`src/rtl/spi_pkg.sv`:
```
// Shared SPI definitions: FSM state encoding and mode-0 bus constants.
package spi_pkg;

    typedef enum logic [1:0] {
        S_IDLE  = 2'd0,
        S_LOAD  = 2'd1,
        S_SHIFT = 2'd2
    } spi_state_e;

    // Mode 0: serial clock idles low; chip select idles high
    localparam logic CPOL    = 1'b0;
    localparam logic CS_IDLE = 1'b1;

endpackage

```
`src/rtl/spi_sync_edge.sv`:
```
// Multi-flop synchronizer for an asynchronous pin with rise/fall pulses on the synchronized value.
module spi_sync_edge #(
    parameter int unsigned STAGES  = 2,
    parameter logic        RST_VAL = 1'b0
) (
    input  logic clk,
    input  logic reset_n,
    input  logic din_i,
    output logic sync_o,
    output logic rise_c,
    output logic fall_c
);

    logic [STAGES-1:0] sync_q;
    logic              prev_q;

    always_ff @(posedge clk or negedge reset_n) begin
        if (!reset_n) begin
            sync_q <= {STAGES{RST_VAL}};
            prev_q <= RST_VAL;
        end else begin
            sync_q <= {sync_q[STAGES-2:0], din_i};
            prev_q <= sync_q[STAGES-1];
        end
    end

    assign sync_o = sync_q[STAGES-1];
    assign rise_c = sync_q[STAGES-1] & ~prev_q;
    assign fall_c = ~sync_q[STAGES-1] & prev_q;

endmodule

```
`src/rtl/spi_slave.sv`:
```
// SPI mode-0 slave: oversampled CLK/D/cs_n, full-duplex byte shifting with a one-deep tx holding register.
module spi_slave
    import spi_pkg::*;
#(
    parameter int unsigned DATA_W      = 8,
    parameter int unsigned SYNC_STAGES = 2,
    parameter logic        IDLE_Q      = 1'b0
) (
    input  logic              clk,
    input  logic              reset_n,
    input  logic              cs_n,
    input  logic              CLK,
    input  logic              D,
    output logic              Q,
    output logic              q_oe,
    input  logic [DATA_W-1:0] tx_data,
    input  logic              tx_valid,
    output logic              tx_ready,
    output logic [DATA_W-1:0] rx_data,
    output logic              rx_valid,
    output logic              tx_underrun,
    output logic              abort
);

    localparam int unsigned      CNT_W    = $clog2(DATA_W);
    localparam logic [CNT_W-1:0] LAST_BIT = CNT_W'(DATA_W - 1);

    logic sclk_rise, sclk_fall, sclk_sync_unused;
    logic cs_sync, cs_rise, cs_fall;
    logic d_sync, d_rise_unused, d_fall_unused;

    spi_sync_edge #(.STAGES(SYNC_STAGES), .RST_VAL(CPOL)) u_sclk_sync (
        .clk(clk), .reset_n(reset_n), .din_i(CLK),
        .sync_o(sclk_sync_unused), .rise_c(sclk_rise), .fall_c(sclk_fall)
    );

    spi_sync_edge #(.STAGES(SYNC_STAGES), .RST_VAL(CS_IDLE)) u_cs_sync (
        .clk(clk), .reset_n(reset_n), .din_i(cs_n),
        .sync_o(cs_sync), .rise_c(cs_rise), .fall_c(cs_fall)
    );

    spi_sync_edge #(.STAGES(SYNC_STAGES), .RST_VAL(1'b0)) u_d_sync (
        .clk(clk), .reset_n(reset_n), .din_i(D),
        .sync_o(d_sync), .rise_c(d_rise_unused), .fall_c(d_fall_unused)
    );

    spi_state_e        state_q, state_d;
    logic [CNT_W-1:0]  bit_cnt_q, bit_cnt_d;
    logic [DATA_W-1:0] rx_shift_q, rx_shift_d;
    logic [DATA_W-1:0] tx_shift_q, tx_shift_d;
    logic [DATA_W-1:0] hold_q, hold_d;
    logic              hold_empty_q, hold_empty_d;
    logic [DATA_W-1:0] rx_data_q, rx_data_d;
    logic              rx_valid_q, rx_valid_d;
    logic              underrun_q, underrun_d;
    logic              abort_q, abort_d;
    logic              q_q, q_d;
    logic              q_oe_q, q_oe_d;
    logic              reload_pend_q, reload_pend_d;
    logic              urun_pend_q, urun_pend_d;
    logic              reload;

    always_ff @(posedge clk or negedge reset_n) begin
        if (!reset_n) state_q <= S_IDLE;
        else          state_q <= state_d;
    end

    always_comb begin
        state_d = state_q;
        unique case (state_q)
            S_IDLE:  if (cs_fall) state_d = S_LOAD;
            S_LOAD:  state_d = cs_sync ? S_IDLE : S_SHIFT;
            S_SHIFT: if (cs_rise) state_d = S_IDLE;
            default: state_d = S_IDLE;
        endcase
    end

    // Datapath next-state; an empty-holding underrun at a frame boundary is reported
    // only when the next byte actually starts, so a clean cs_n rise does not flag it.
    always_comb begin
        bit_cnt_d     = bit_cnt_q;
        rx_shift_d    = rx_shift_q;
        tx_shift_d    = tx_shift_q;
        hold_d        = hold_q;
        hold_empty_d  = hold_empty_q;
        rx_data_d     = rx_data_q;
        rx_valid_d    = 1'b0;
        underrun_d    = 1'b0;
        abort_d       = 1'b0;
        reload_pend_d = reload_pend_q;
        urun_pend_d   = urun_pend_q;
        reload        = 1'b0;

        unique case (state_q)
            S_IDLE: begin
                bit_cnt_d     = '0;
                rx_shift_d    = '0;
                reload_pend_d = 1'b0;
                urun_pend_d   = 1'b0;
            end
            S_LOAD: reload = ~cs_sync;
            S_SHIFT: begin
                if (cs_rise) begin
                    abort_d       = (bit_cnt_q != '0);
                    bit_cnt_d     = '0;
                    rx_shift_d    = '0;
                    reload_pend_d = 1'b0;
                    urun_pend_d   = 1'b0;
                end else if (sclk_rise) begin
                    rx_shift_d = {rx_shift_q[DATA_W-2:0], d_sync};
                    if (urun_pend_q) begin
                        underrun_d  = 1'b1;
                        urun_pend_d = 1'b0;
                    end
                    if (bit_cnt_q == LAST_BIT) begin
                        bit_cnt_d     = '0;
                        rx_data_d     = {rx_shift_q[DATA_W-2:0], d_sync};
                        rx_valid_d    = 1'b1;
                        reload_pend_d = 1'b1;
                    end else begin
                        bit_cnt_d = bit_cnt_q + CNT_W'(1);
                    end
                end else if (sclk_fall) begin
                    if (reload_pend_q) begin
                        reload_pend_d = 1'b0;
                        if (!hold_empty_q) begin
                            reload = 1'b1;
                        end else begin
                            tx_shift_d  = '0;
                            urun_pend_d = 1'b1;
                        end
                    end else begin
                        tx_shift_d = {tx_shift_q[DATA_W-2:0], 1'b0};
                    end
                end
            end
            default: ;
        endcase

        if (reload) begin
            if (hold_empty_q) begin
                tx_shift_d = '0;
                underrun_d = 1'b1;
            end else begin
                tx_shift_d   = hold_q;
                hold_empty_d = 1'b1;
            end
        end

        // Write accepted only into an empty holding register, after the reload decision
        if (tx_valid && hold_empty_q) begin
            hold_d       = tx_data;
            hold_empty_d = 1'b0;
        end

        q_d    = (state_d == S_IDLE) ? IDLE_Q : tx_shift_d[DATA_W-1];
        q_oe_d = (state_d != S_IDLE);
    end

    always_ff @(posedge clk or negedge reset_n) begin
        if (!reset_n) begin
            bit_cnt_q     <= '0;
            rx_shift_q    <= '0;
            tx_shift_q    <= '0;
            hold_q        <= '0;
            hold_empty_q  <= 1'b1;
            rx_data_q     <= '0;
            rx_valid_q    <= 1'b0;
            underrun_q    <= 1'b0;
            abort_q       <= 1'b0;
            q_q           <= IDLE_Q;
            q_oe_q        <= 1'b0;
            reload_pend_q <= 1'b0;
            urun_pend_q   <= 1'b0;
        end else begin
            bit_cnt_q     <= bit_cnt_d;
            rx_shift_q    <= rx_shift_d;
            tx_shift_q    <= tx_shift_d;
            hold_q        <= hold_d;
            hold_empty_q  <= hold_empty_d;
            rx_data_q     <= rx_data_d;
            rx_valid_q    <= rx_valid_d;
            underrun_q    <= underrun_d;
            abort_q       <= abort_d;
            q_q           <= q_d;
            q_oe_q        <= q_oe_d;
            reload_pend_q <= reload_pend_d;
            urun_pend_q   <= urun_pend_d;
        end
    end

    assign Q           = q_q;
    assign q_oe        = q_oe_q;
    assign tx_ready    = hold_empty_q;
    assign rx_data     = rx_data_q;
    assign rx_valid    = rx_valid_q;
    assign tx_underrun = underrun_q;
    assign abort       = abort_q;

endmodule

```
`config.mk`:
```
export PLATFORM = asap7
export DESIGN_NAME = spi_slave
export DESIGN_NICKNAME = d
export VERILOG_FILES = /design/src/rtl/spi_pkg.sv /design/src/rtl/spi_sync_edge.sv /design/src/rtl/spi_slave.sv
export SDC_FILE = /design/constraint.sdc
export NUM_CORES = 1
export LEC_CHECK = 0
export ABC_AREA = 1
export BUFFER_PORTS_ARGS = -buffer_cell BUFx4_ASAP7_75t_R
export CAP_MARGIN = 10
export CORE_UTILIZATION = 35
export CORNER = TC
export DETAILED_ROUTE_END_ITERATION = 16
export REMOVE_ABC_BUFFERS = 1
export SETUP_SLACK_MARGIN = 2.0
export SLEW_MARGIN = 20
export SYNTH_ARGS = -nofsm -noshare
export SYNTH_HDL_FRONTEND = slang
export SYNTH_HIERARCHICAL = 1
export SYNTH_MINIMUM_KEEP_SIZE = 0
export SYNTH_SLANG_ARGS = --single-unit
```
`constraint.sdc`:
```
# times in ps, capacitances in fF
create_clock -name clk -period 540 [get_ports clk]
set_input_delay 54 -clock clk [delete_from_list [all_inputs] [get_ports clk]]
set_output_delay 54 -clock clk [all_outputs]
set_load 5 [all_outputs]
```
* Word-level counts from Yosys, hierarchy flattened
Cells that the tools add are included.
Storage, ports and cells: input bits 14, output and inout bits 14, bits in registers 52
Operators by class: add/sub/neg operators 1, mux-type cells 51, equal/unequal tests 11, reductions and logical operators 14, bitwise logic cells 9
Operator list (number):
- $mux 8 | 8
- $mux 1 | 29
- $ne 4x4->1 const B | 4
- $mux 7 | 2
- $pmux 7 s2 | 1
- $reduce_bool 2->1 | 5
- $mux 3 | 3
- $reduce_and 4->1 | 2
- $mux 2 | 3
- $pmux 1 s2 | 3
- $pmux 2 s3 | 1
- $pmux 3 s2 | 1
- $not 1->1 | 5
- $reduce_and 5->1 | 1
- $and 1x1->1 | 4
- $logic_not 2->1 | 2
- $ne 2x1->1 const B | 2
- $add 3x1->3 const B | 1
- $eq 3x3->1 const B | 1
- $ne 3x2->1 const B | 1
- $ne 3x3->1 const B | 1
- $reduce_and 3->1 | 1
- $reduce_bool 3->1 | 1
- $eq 2x1->1 const B | 1
- 3 further kinds | 3

* Longest topological paths before layout
Gate-level depths: netlist (run 1).
word-level depth 8, depth in mapped cells 9

* Cells and area by module
Netlist (run 1), hierarchy kept.
Modules (own cells, without submodules):
- spi_slave | cells each 224, times used 1, area an instance 33.519 sq um
- spi_sync_edge | cells each 9, times used 3, area an instance 1.604 sq um

* Least setup slack after synthesis (run 1)
OpenSTA, ideal clock, no wires.
kind register -> register, from register u_sclk_sync.prev_q, to register tx_shift_q[6], setup slack 280.8 ps, arrival time 236.2 ps, cell stages (with the launch flop) 10, required time 517.0 ps, period minus slack after synthesis 259.2 ps, path buffers 1, path through DFFASRHQNx1 INVx2 NOR2x1 INVx1 NAND2x1 NOR2x2 AO21x1 BUFx6f NOR2x1 AOI21x1
Between the ends: longest elaborated chain between the ends 7, elaborated cells between the ends (all ways) 14
Ends and longest elaborated chain:
- start, declared | line spi_sync_edge.sv:15 | logic prev_q;
- start signal, assigned | line spi_sync_edge.sv:23 | prev_q <= sync_q[STAGES-1];
- $not 1->1 (*) | line spi_sync_edge.sv:28 | assign rise_c = sync_q[STAGES-1] & ~prev_q;
- $and 1x1->1 (*) | line spi_sync_edge.sv:28
- net sclk_rise | line spi_slave.sv:28 | logic sclk_rise, sclk_fall, sclk_sync_unused;
- $mux 1 | line spi_slave.sv:109 | end else if (sclk_rise) begin
- $mux 1 | line spi_slave.sv:103 | if (cs_rise) begin
- $pmux 1 s2 | line spi_slave.sv:94 | unique case (state_q)
- $ne 3x2->1 (no line) (tied with other cells)
- $reduce_and 5->1 (no line)
- end signal, assigned | line spi_slave.sv:178 | tx_shift_q <= tx_shift_d;
- end, declared | line spi_slave.sv:50 | logic [DATA_W-1:0] tx_shift_q, tx_shift_d;
Mark *: on every way through the listed nets, which the timed path passes. The rest lies on a longest branch. A chain may end at the register's enable or synchronous reset.

* Worst setup path in the final report (run 1)
from register u_cs_sync.prev_q, to register rx_data_q[0] (netlist: rx_data[0])
Between the ends: longest elaborated chain between the ends 4
Ends and longest elaborated chain:
- start, declared | line spi_sync_edge.sv:15
- start signal, assigned | line spi_sync_edge.sv:23
- $not 1->1 | line spi_sync_edge.sv:28
- $and 1x1->1 | line spi_sync_edge.sv:28
- net cs_rise | line spi_slave.sv:29 | logic cs_sync, cs_rise, cs_fall;
- $not 1->1 (no line)
- $reduce_and 4->1 (no line)
- end signal, assigned | line spi_slave.sv:181 | rx_data_q <= rx_data_d;
- end, declared | line spi_slave.sv:53 | logic [DATA_W-1:0] rx_data_q, rx_data_d;
The timed path passes the listed nets, and every way through them passes these cells.

==> flow_metrics.env, run 1 <==
export IMPL_status="finished clean"
export IMPL_grt_max_degree=53
export IMPL_combPwrFrac_pct=31.0
export IMPL_wl_m3_um=261
export IMPL_core_um2=106
export IMPL_cts_sinks=52
export IMPL_vias=2148
export IMPL_hold_violations=0
export IMPL_routed_wl_um=545
export IMPL_cts_setup_buffers=0
export IMPL_synth_warning_count=35
export IMPL_start_kind="register"
export IMPL_clk_pin_slew_ps=45
export IMPL_fin_crit_sh_pct=62.7
export IMPL_antenna_cells=0
export IMPL_drt_iter0_drc=46
export IMPL_rows=38
export IMPL_cpMaxStageDelayCell="DFFASRHQNx1"
export IMPL_clk_path_buf_depth=2
export IMPL_post_drt_wl_per_cell_um=1.36
export IMPL_p_leak_nw=28.1
export IMPL_io_pins=28
export IMPL_maxSlewHeadroom_pct=46.2
export IMPL_finalClockSkew_ps=6.46
export IMPL_die_h_um=12.4
export IMPL_fin_tns_setup_ps=0
export IMPL_antenna_left=0
export IMPL_drive_gt1_share_pct=22.5
export IMPL_grt_pass1_vias=2143
export IMPL_worstPathRequired_ps=583
export IMPL_maxSlewViolCount=0
export IMPL_place_hpwl_um=400
export IMPL_crit_path_end_kind="register"
export IMPL_final_nets=338
export IMPL_max_stage_delay_ps=78
export IMPL_p_total_w=0.000267
export IMPL_hp_class="input pin to async pin"
export IMPL_crit_path_max_fanout=18
export IMPL_die_area_um2=153
export IMPL_rsz0062_at_grt="false"
export IMPL_worstSetupPathType="register to register"
export IMPL_syn_inst=247
export IMPL_syn_to_final_growth_pct=18.7
export IMPL_via_per_inst=5.36
export IMPL_tightest_slew_ps=172
export IMPL_seqCellArea_um2=19.7
export IMPL_drv_cap=0
export IMPL_cp_arrival_ps=381
export IMPL_fmax_ghz=2.96
export IMPL_p_clk_share_pct=20.1
export IMPL_wl_m2_um=225
export IMPL_internal_power_w=0.000164
export IMPL_io_buffers=27
export IMPL_p_per_area_nw_per_um2=5970
export IMPL_cts_root_buf="BUFx2"
export IMPL_irDropWorstVdd_mv=1.81
export IMPL_syn_area_um2=37.7
export IMPL_fin_crit_ps=338
export IMPL_wl_m4_um=41
export IMPL_initial_core_util_pct=35.6
export IMPL_syn_area_per_cell_um2=0.152
export IMPL_nFillCells=547
export IMPL_critPathBufInv=2
export IMPL_drcViolationCount=0
export IMPL_gp_congestion=0.537
export IMPL_cp_top_family="simple AND/OR/NAND/NOR gates"
export IMPL_seq_power_share_pct=48.9
export IMPL_dr_pass1_iters=2
export IMPL_swShare_pct=38.7
export IMPL_tritoncts="built"
export IMPL_power_switching_w=0.000103
export IMPL_insertion_delay_ps=58
export IMPL_cts_buffers=5
export IMPL_grt_pass1_wl_um=994
export IMPL_cp_cell_sequence="INVx2 -> NOR2x1 -> INVx2 -> NAND3x2 -> NOR2x2 -> NAND2x2 -> NOR2x1 -> AOI21x1"
export IMPL_cts_htree_levels=2
export IMPL_grt_ovfl_total=0
export IMPL_finalSetupViolCount=0
export IMPL_multi_input_area_um2=14.2
export IMPL_grt_use_total_pct=5.00
export IMPL_die_x_um=12.4
power groups by stage:
stage	clock [W]	combinational, W	sequential, W
after floorplan	0	0.0000678	0.000133
after global placement	0	0.0000821	0.000134
after detailed placement	0	0.0000829	0.000134
after CTS	0.0000551	0.0000836	0.000131
after global routing	0.0000583	0.0000888	0.000132
final	0.0000535	0.0000828	0.000131
metrics by stage:
stage	hold WS, ps	setup WS, ps	instance area [um2]	utilization [%]	std cells
after floorplan	27.3	229	38.8	-	287
after global placement	46.7	205	43.8	41.4	390
after detailed placement	46.9	205	43.8	41.4	390
after CTS	9.32	203	44.7	42.2	401
after global routing	6.00	189	44.7	42.2	401
final	3.21	202	44.7	42.2	401
cell usage in the layout, fill, tap and decap left out:
| cell | n |
|---|---|
| AND4x1 | 1 |
| INVx2 | 7 |
| OA21x2 | 7 |
| INVx3 | 1 |
| NOR2x2 | 5 |
| BUFx4 | 27 |
| NAND2x2 | 2 |
| AOI21x1 | 11 |
| BUFx2 | 9 |
| NAND3x2 | 1 |
| DFFASRHQNx1 | 52 |
| AND2x2 | 3 |
| AO21x1 | 9 |
| NAND3x1 | 7 |
| NAND2x1 | 22 |
| AND3x1 | 9 |
| INVx1 | 43 |
| TIEHIx1 | 52 |
| OAI22x1 | 3 |
| OAI21x1 | 11 |
| INVx4 | 4 |
| NOR2x1 | 24 |
| NOR3x1 | 7 |
| BUFx8 | 1 |
| AO22x2 | 6 |
| OR3x1 | 1 |
layout make-up:
class,instances,area share (%)
Tie cell,52,5.09
Sequential cell,52,44.1
Clock inverter,1,0.196
Clock buffer,7,1.37
Inverter,54,5.87
Multi-Input combinational cell,129,31.8
Timing Repair Buffer,30,6.65
Tap cell,76,4.96
layer usage:
metal  vias up  global-route usage (%)  part of all wire [%]
M5           0                    1.52                   2.9
M3          67                    9.89                    48
M6           0                       0                     0
M2        1207                    11.2                    41
M1         858                       -                     -
M7           -                       0                     0
M4          16                    2.00                   7.5
flip-flops by register name, indices dropped and copies added, names as in the netlist, 2 cells and up:
| name | count |
|---|---|
| state_q | 2 |
| u_cs_sync/sync_q | 2 |
| tx_shift_q | 8 |
| rx_shift_q | 7 |
| rx_data | 8 |
| u_sclk_sync/sync_q | 2 |
| hold_q | 8 |
| bit_cnt_q | 3 |
| u_d_sync/sync_q | 2 |
path summary, 6_finish.rpt:
check	startpoint	end	slack, ps	cells past startpoint
min reg2reg	u_sclk_sync/sync_q[0]	u_sclk_sync/sync_q[1]	44	1
max	u_cs_sync/prev_q	rx_data[0]	202	8
max reg2reg	u_cs_sync/prev_q	rx_data[0]	202	8
min	reset_n	rx_valid	3	1
min in group clk	D	u_d_sync/sync_q[0]	12	2
max in group asynchronous	reset_n	u_cs_sync/sync_q[1]	440	1
what timing repair did:
item | CTS | global route
hold endpoints to repair | 3 | 0
resized for setup | 0 | 0
hold buffers | 3 | 0
Note: power is estimated with default switching activity, not from simulation.
==> inputs of run 2 (changes only) <==
ABC_AREA = 0   (was 1)
clock period = 315 ps   (was 540 ps; I/O delays follow)
==> flow_metrics.env, run 2 <==
export IMPL_status="finished, violations left"
export IMPL_violations="hold timing"
export IMPL_fin_tns_setup_ps=0
export IMPL_finalClockSkew_ps=6.10
export IMPL_drive_gt1_share_pct=30.4
export IMPL_worstSetupPathType="register to register"
export IMPL_final_cell_area_um2=41.2
export IMPL_final_cell_count_no_fill=363
export IMPL_crit_path_frequent_cell="INVx4"
export IMPL_antenna_left=0
export IMPL_fmax_ghz=3.58
export IMPL_irDropWorstVdd_mv=2.86
export IMPL_pre_cts_slack_ps=44.4
export IMPL_routed_wl_um=497
export IMPL_nFillCells=471
export IMPL_max_stage_delay_ps=76
export IMPL_cts_buffers=5
export IMPL_combPwrFrac_pct=27.2
export IMPL_syn_area_um2=33.3
export IMPL_gp_congestion=0.504
export IMPL_grt_pass1_wl_um=853
export IMPL_tightest_slew_ps=143
export IMPL_place_hpwl_um=347
export IMPL_clk_path_buf_depth=2
export IMPL_dr_pass1_iters=4
export IMPL_seq_power_share_pct=51.7
export IMPL_final_cell_mix="DFFASRHQNx1 (52), TIEHIx1 (52), BUFx4 (27), INVx1 (26), BUFx2 (20)"
export IMPL_antenna_cells=0
export IMPL_cp_arrival_ps=321
export IMPL_seqCellArea_um2=19.7
export IMPL_cp_cell_sequence="INVx4 -> AND2x4 -> INVx1 -> OR4x1 -> OR2x2 -> INVx4 -> AND2x2 -> AO21x1"
export IMPL_finalSetupViolCount=0
export IMPL_tritoncts="built"
export IMPL_drt_iter0_drc=56
export IMPL_grt_ovfl_total=0
export IMPL_rows=35
export IMPL_power_switching_w=0.000158
export IMPL_insertion_delay_ps=58
export IMPL_p_clk_share_pct=21.1
export IMPL_multi_input_area_um2=10.8
export IMPL_critPathBufInv=3
export IMPL_drcViolationCount=0
export IMPL_hold_violations=1
export IMPL_via_per_inst=5.58
export IMPL_post_drt_wl_per_cell_um=1.37
export IMPL_cts_sinks=52
export IMPL_crit_path_max_fanout=16
export IMPL_grt_pass1_vias=1936
export IMPL_cp_top_family="simple AND/OR/NAND/NOR gates"
export IMPL_io_pins=28
export IMPL_syn_inst=201
export IMPL_cts_htree_levels=2
export IMPL_final_nets=306
export IMPL_clk_pin_slew_ps=47
export IMPL_maxSlewHeadroom_pct=55.2
export IMPL_start_kind="register"
export IMPL_grt_max_degree=53
export IMPL_p_leak_nw=27.2
export IMPL_die_x_um=11.7
export IMPL_dpl_instance_area_um2=39.4
export IMPL_p_per_area_nw_per_um2=10900
export IMPL_cts_root_buf="BUFx2"
export IMPL_worstPathRequired_ps=358
export IMPL_rsz0062_at_grt="false"
export IMPL_grt_use_total_pct=4.72
export IMPL_fin_crit_sh_pct=88.6
export IMPL_die_area_um2=138
export IMPL_cpMaxStageDelayCell="DFFASRHQNx1"
export IMPL_crit_path_end_kind="register"
export IMPL_vias=2025
export IMPL_drv_cap=0
export IMPL_core_um2=91.9
export IMPL_fin_crit_ps=279
export IMPL_internal_power_w=0.000290
export IMPL_hp_class="input pin to async pin"
export IMPL_synth_warning_count=35
export IMPL_die_h_um=11.7
export IMPL_initial_core_util_pct=36.2
export IMPL_dp_cells=340
export IMPL_swShare_pct=35.3
export IMPL_io_buffers=27
export IMPL_fin_ws_ps=36.0
export IMPL_syn_area_per_cell_um2=0.165
export IMPL_maxSlewViolCount=0
export IMPL_syn_to_final_growth_pct=23.9
export IMPL_hold_slack_ps=-1.56
-- run 2: cell types whose count changed in the layout (fill, tap and decap cells not counted), moves of 10 or more --
cell	previous run	this run
INVx1	43	26
OA21x2	7	17
OAI22x1	3	15
NOR2x1	24	13
AOI21x1	11	1
BUFx2	9	20
-- run 2: metrics by stage --
stage / total power [W] / hold WS (ps) / util, %
2_1_floorplan: 0.000329 / 4.83 / -
3_3_place_gp: 0.000355 / 44.0 / 42.9
3_5_place_dp: 0.000356 / 44.0 / 42.9
4_1_cts: 0.000451 / 4.26 / 44.9
5_1_grt: 0.000466 / 0.745 / 44.9
6_report: 0.000448 / -1.56 / 44.9
-- run 2: final cells by class --
class | count | area share, %
Clock buffer | 6 | 1.38
Tie cell | 52 | 5.52
Multi-Input combinational cell | 105 | 26.3
Sequential cell | 52 | 47.8
Inverter | 33 | 4.07
Clock inverter | 2 | 0.389
Tap cell | 70 | 4.95
Timing Repair Buffer | 43 | 9.55
-- run 2: timing repair --
action | 4_1_cts | 5_1_grt
setup buffers | 0 | 0
hold endpoints to repair | 59 | 0
gates resized for setup | 0 | 0
setup endpoints to repair | 0 | 0
hold buffers | 15 | 0
-- run 2: path summary, 6_finish.rpt --
path	start	end	slack, ps	cells past startpoint
worst min-delay path	reset_n	hold_q[4]	-2	2
worst max-delay path	u_sclk_sync/sync_q[1]	rx_data[0]	36	8
min in group clk	D	u_d_sync/sync_q[0]	6	3
max in group asynchronous	reset_n	tx_ready	233	2
worst max register to register	u_sclk_sync/sync_q[1]	rx_data[0]	36	8
worst min register to register	u_d_sync/sync_q[0]	u_d_sync/sync_q[1]	45	1
-- run 2: per-layer routing --
layer  up-vias  global-route usage [%]  wire length (um)
M7           -                       0                 0
M6           0                       0                 0
M5           0                    1.69                22
M4          23                    1.70                39
M3          82                    9.04               240
M2        1136                    10.9               195
M1         784                       -                 -
-- run 2: power groups by stage --
stage          clock network, W  logic (W)  registers (W)
6_report              0.0000946   0.000122       0.000231
4_1_cts               0.0000971   0.000122       0.000232
3_5_place_dp                  0   0.000118       0.000237
3_3_place_gp                  0   0.000118       0.000237
2_1_floorplan                 0  0.0000971       0.000232
5_1_grt                0.000102   0.000129       0.000234
==> inputs of run 3 (changes only) <==
ABC_AREA = 1   (was 0)
==> flow_metrics.env, run 3 (same netlist as run 1, synthesis figures left out) <==
export IMPL_status="finished clean"
export IMPL_maxSlewViolCount=0
export IMPL_insertion_delay_ps=58
export IMPL_maxSlewHeadroom_pct=59.5
export IMPL_die_x_um=12.4
export IMPL_swShare_pct=38.6
export IMPL_dp_cells=393
export IMPL_crit_path_max_fanout=10
export IMPL_clk_path_buf_depth=2
export IMPL_nFillCells=563
export IMPL_gp_congestion=0.529
export IMPL_final_cell_count_no_fill=419
export IMPL_fin_tns_setup_ps=0
export IMPL_drive_gt1_share_pct=26.8
export IMPL_tightest_slew_ps=129
export IMPL_cts_sinks=52
export IMPL_fin_crit_ps=293
export IMPL_grt_pass1_vias=2102
export IMPL_post_drt_wl_per_cell_um=1.29
export IMPL_cp_arrival_ps=332
export IMPL_initial_core_util_pct=35.6
export IMPL_internal_power_w=0.000284
export IMPL_power_switching_w=0.000179
export IMPL_drv_cap=0
export IMPL_tritoncts="built"
export IMPL_crit_path_end_kind="register"
export IMPL_p_clk_share_pct=20.1
export IMPL_routed_wl_um=539
export IMPL_grt_ovfl_total=0
export IMPL_start_kind="register"
export IMPL_dr_pass1_iters=2
export IMPL_irDropWorstVdd_mv=2.75
export IMPL_rows=38
export IMPL_drcViolationCount=0
export IMPL_core_um2=106
export IMPL_hold_slack_ps=3.55
export IMPL_drt_iter0_drc=27
export IMPL_finalSetupViolCount=0
export IMPL_final_cell_mix="DFFASRHQNx1 (52), TIEHIx1 (52), INVx1 (43), BUFx4 (27), NOR2x1 (24)"
export IMPL_io_buffers=27
export IMPL_finalClockSkew_ps=6.97
export IMPL_hp_class="input pin to register"
export IMPL_grt_max_degree=53
export IMPL_fin_crit_sh_pct=92.9
export IMPL_grt_use_total_pct=4.68
export IMPL_vias=2200
export IMPL_combPwrFrac_pct=32.9
export IMPL_antenna_left=0
export IMPL_grt_pass1_wl_um=937
export IMPL_final_nets=356
export IMPL_worstPathRequired_ps=354
export IMPL_p_per_area_nw_per_um2=10000
export IMPL_die_h_um=12.4
export IMPL_place_hpwl_um=396
export IMPL_syn_to_final_growth_pct=22.6
export IMPL_via_per_inst=5.25
export IMPL_p_leak_nw=30.7
export IMPL_cts_buffers=5
export IMPL_seq_power_share_pct=47.0
export IMPL_cts_htree_levels=2
export IMPL_clk_pin_slew_ps=48
export IMPL_fmax_ghz=3.42
export IMPL_worstSetupPathType="register to register"
export IMPL_rsz0062_at_grt="false"
export IMPL_cts_root_buf="BUFx2"
export IMPL_antenna_cells=0
export IMPL_hold_violations=0
export IMPL_io_pins=28
export IMPL_die_area_um2=153
## run 3: cell count changes in the layout (fill, tap and decap cells not counted), sizes merged, moves of 7 or more
cell	previous run	this run
NAND2	15	24
NAND3	0	8
OAI22	15	3
NOR2	13	29
INV	35	55
OAI21	2	11
AOI21	1	11
NOR3	0	7
OA21	17	7
## run 3: final cells by class
type                       instances  area [um2]  area share (%)
tie                               52        2.27            4.92
sequential                        52        19.7            42.7
multi-input combinational        129        14.2            30.8
timing repair buffer              48        4.45            9.63
tap                               76        2.22            4.80
inverter                          54        2.62            5.68
clock buffer                       7       0.612            1.33
clock inverter                     1      0.0875           0.189
## run 3: through the flow
step	utilization (%)	setup slack [ps]	power [W]	area [um2]
after floorplan	-	3.92	0.000343	38.8
after global placement	41.6	17.1	0.000374	44.0
after detailed placement	41.6	14.1	0.000375	44.0
after CTS	42.9	8.58	0.000466	45.4
after global routing	43.6	6.36	0.000482	46.2
final	43.6	22.2	0.000463	46.2
## run 3: what timing repair did
item	4_1_cts	5_1_grt
hold endpoints to repair	53	1
setup buffers	0	8
hold buffers	9	1
setup endpoints to repair	0	8
resized for setup	0	1
## run 3: final timing paths
kind / start / to / slack (ps) / depth (start not counted)
max: u_cs_sync/prev_q / tx_shift_q[4] / 22 / 9
min: tx_data[5] / hold_q[5] / 4 / 3
max reg2reg: u_cs_sync/prev_q / tx_shift_q[4] / 22 / 9
min reg2reg: u_d_sync/sync_q[0] / u_d_sync/sync_q[1] / 44 / 1
max in group asynchronous: reset_n / u_cs_sync/prev_q / 240 / 2
min in group asynchronous: reset_n / rx_data[6] / 7 / 2
## run 3: power groups by stage
stage               registers, W  clock network (W)  logic, W
finish                  0.000217          0.0000929  0.000152
global route            0.000220           0.000100  0.000162
CTS                     0.000218          0.0000949  0.000154
detailed placement      0.000223                  0  0.000152
global placement        0.000223                  0  0.000150
floorplan               0.000227                  0  0.000116
## run 3: routing by layer
| layer | wire length, um | global-route usage, % | part of all wire, % |
|---|---|---|---|
| M7 | 0 | 0 | 0 |
| M6 | 0 | 0 | 0 |
| M5 | 14 | 1.33 | 2.6 |
| M4 | 35 | 1.66 | 6.5 |
| M3 | 264 | 9.22 | 49 |
| M2 | 225 | 10.8 | 42 |
## run 3: worst max-delay path: stages, from the launching register on
cell,delay [ps]
DFFASRHQNx1,81
INVx2,14
NOR2x1,16
INVx2,22
NAND3x2,20
BUFx3,34
OAI21x1,17
BUFx3,36
NAND3x1,16
AOI21x1,14
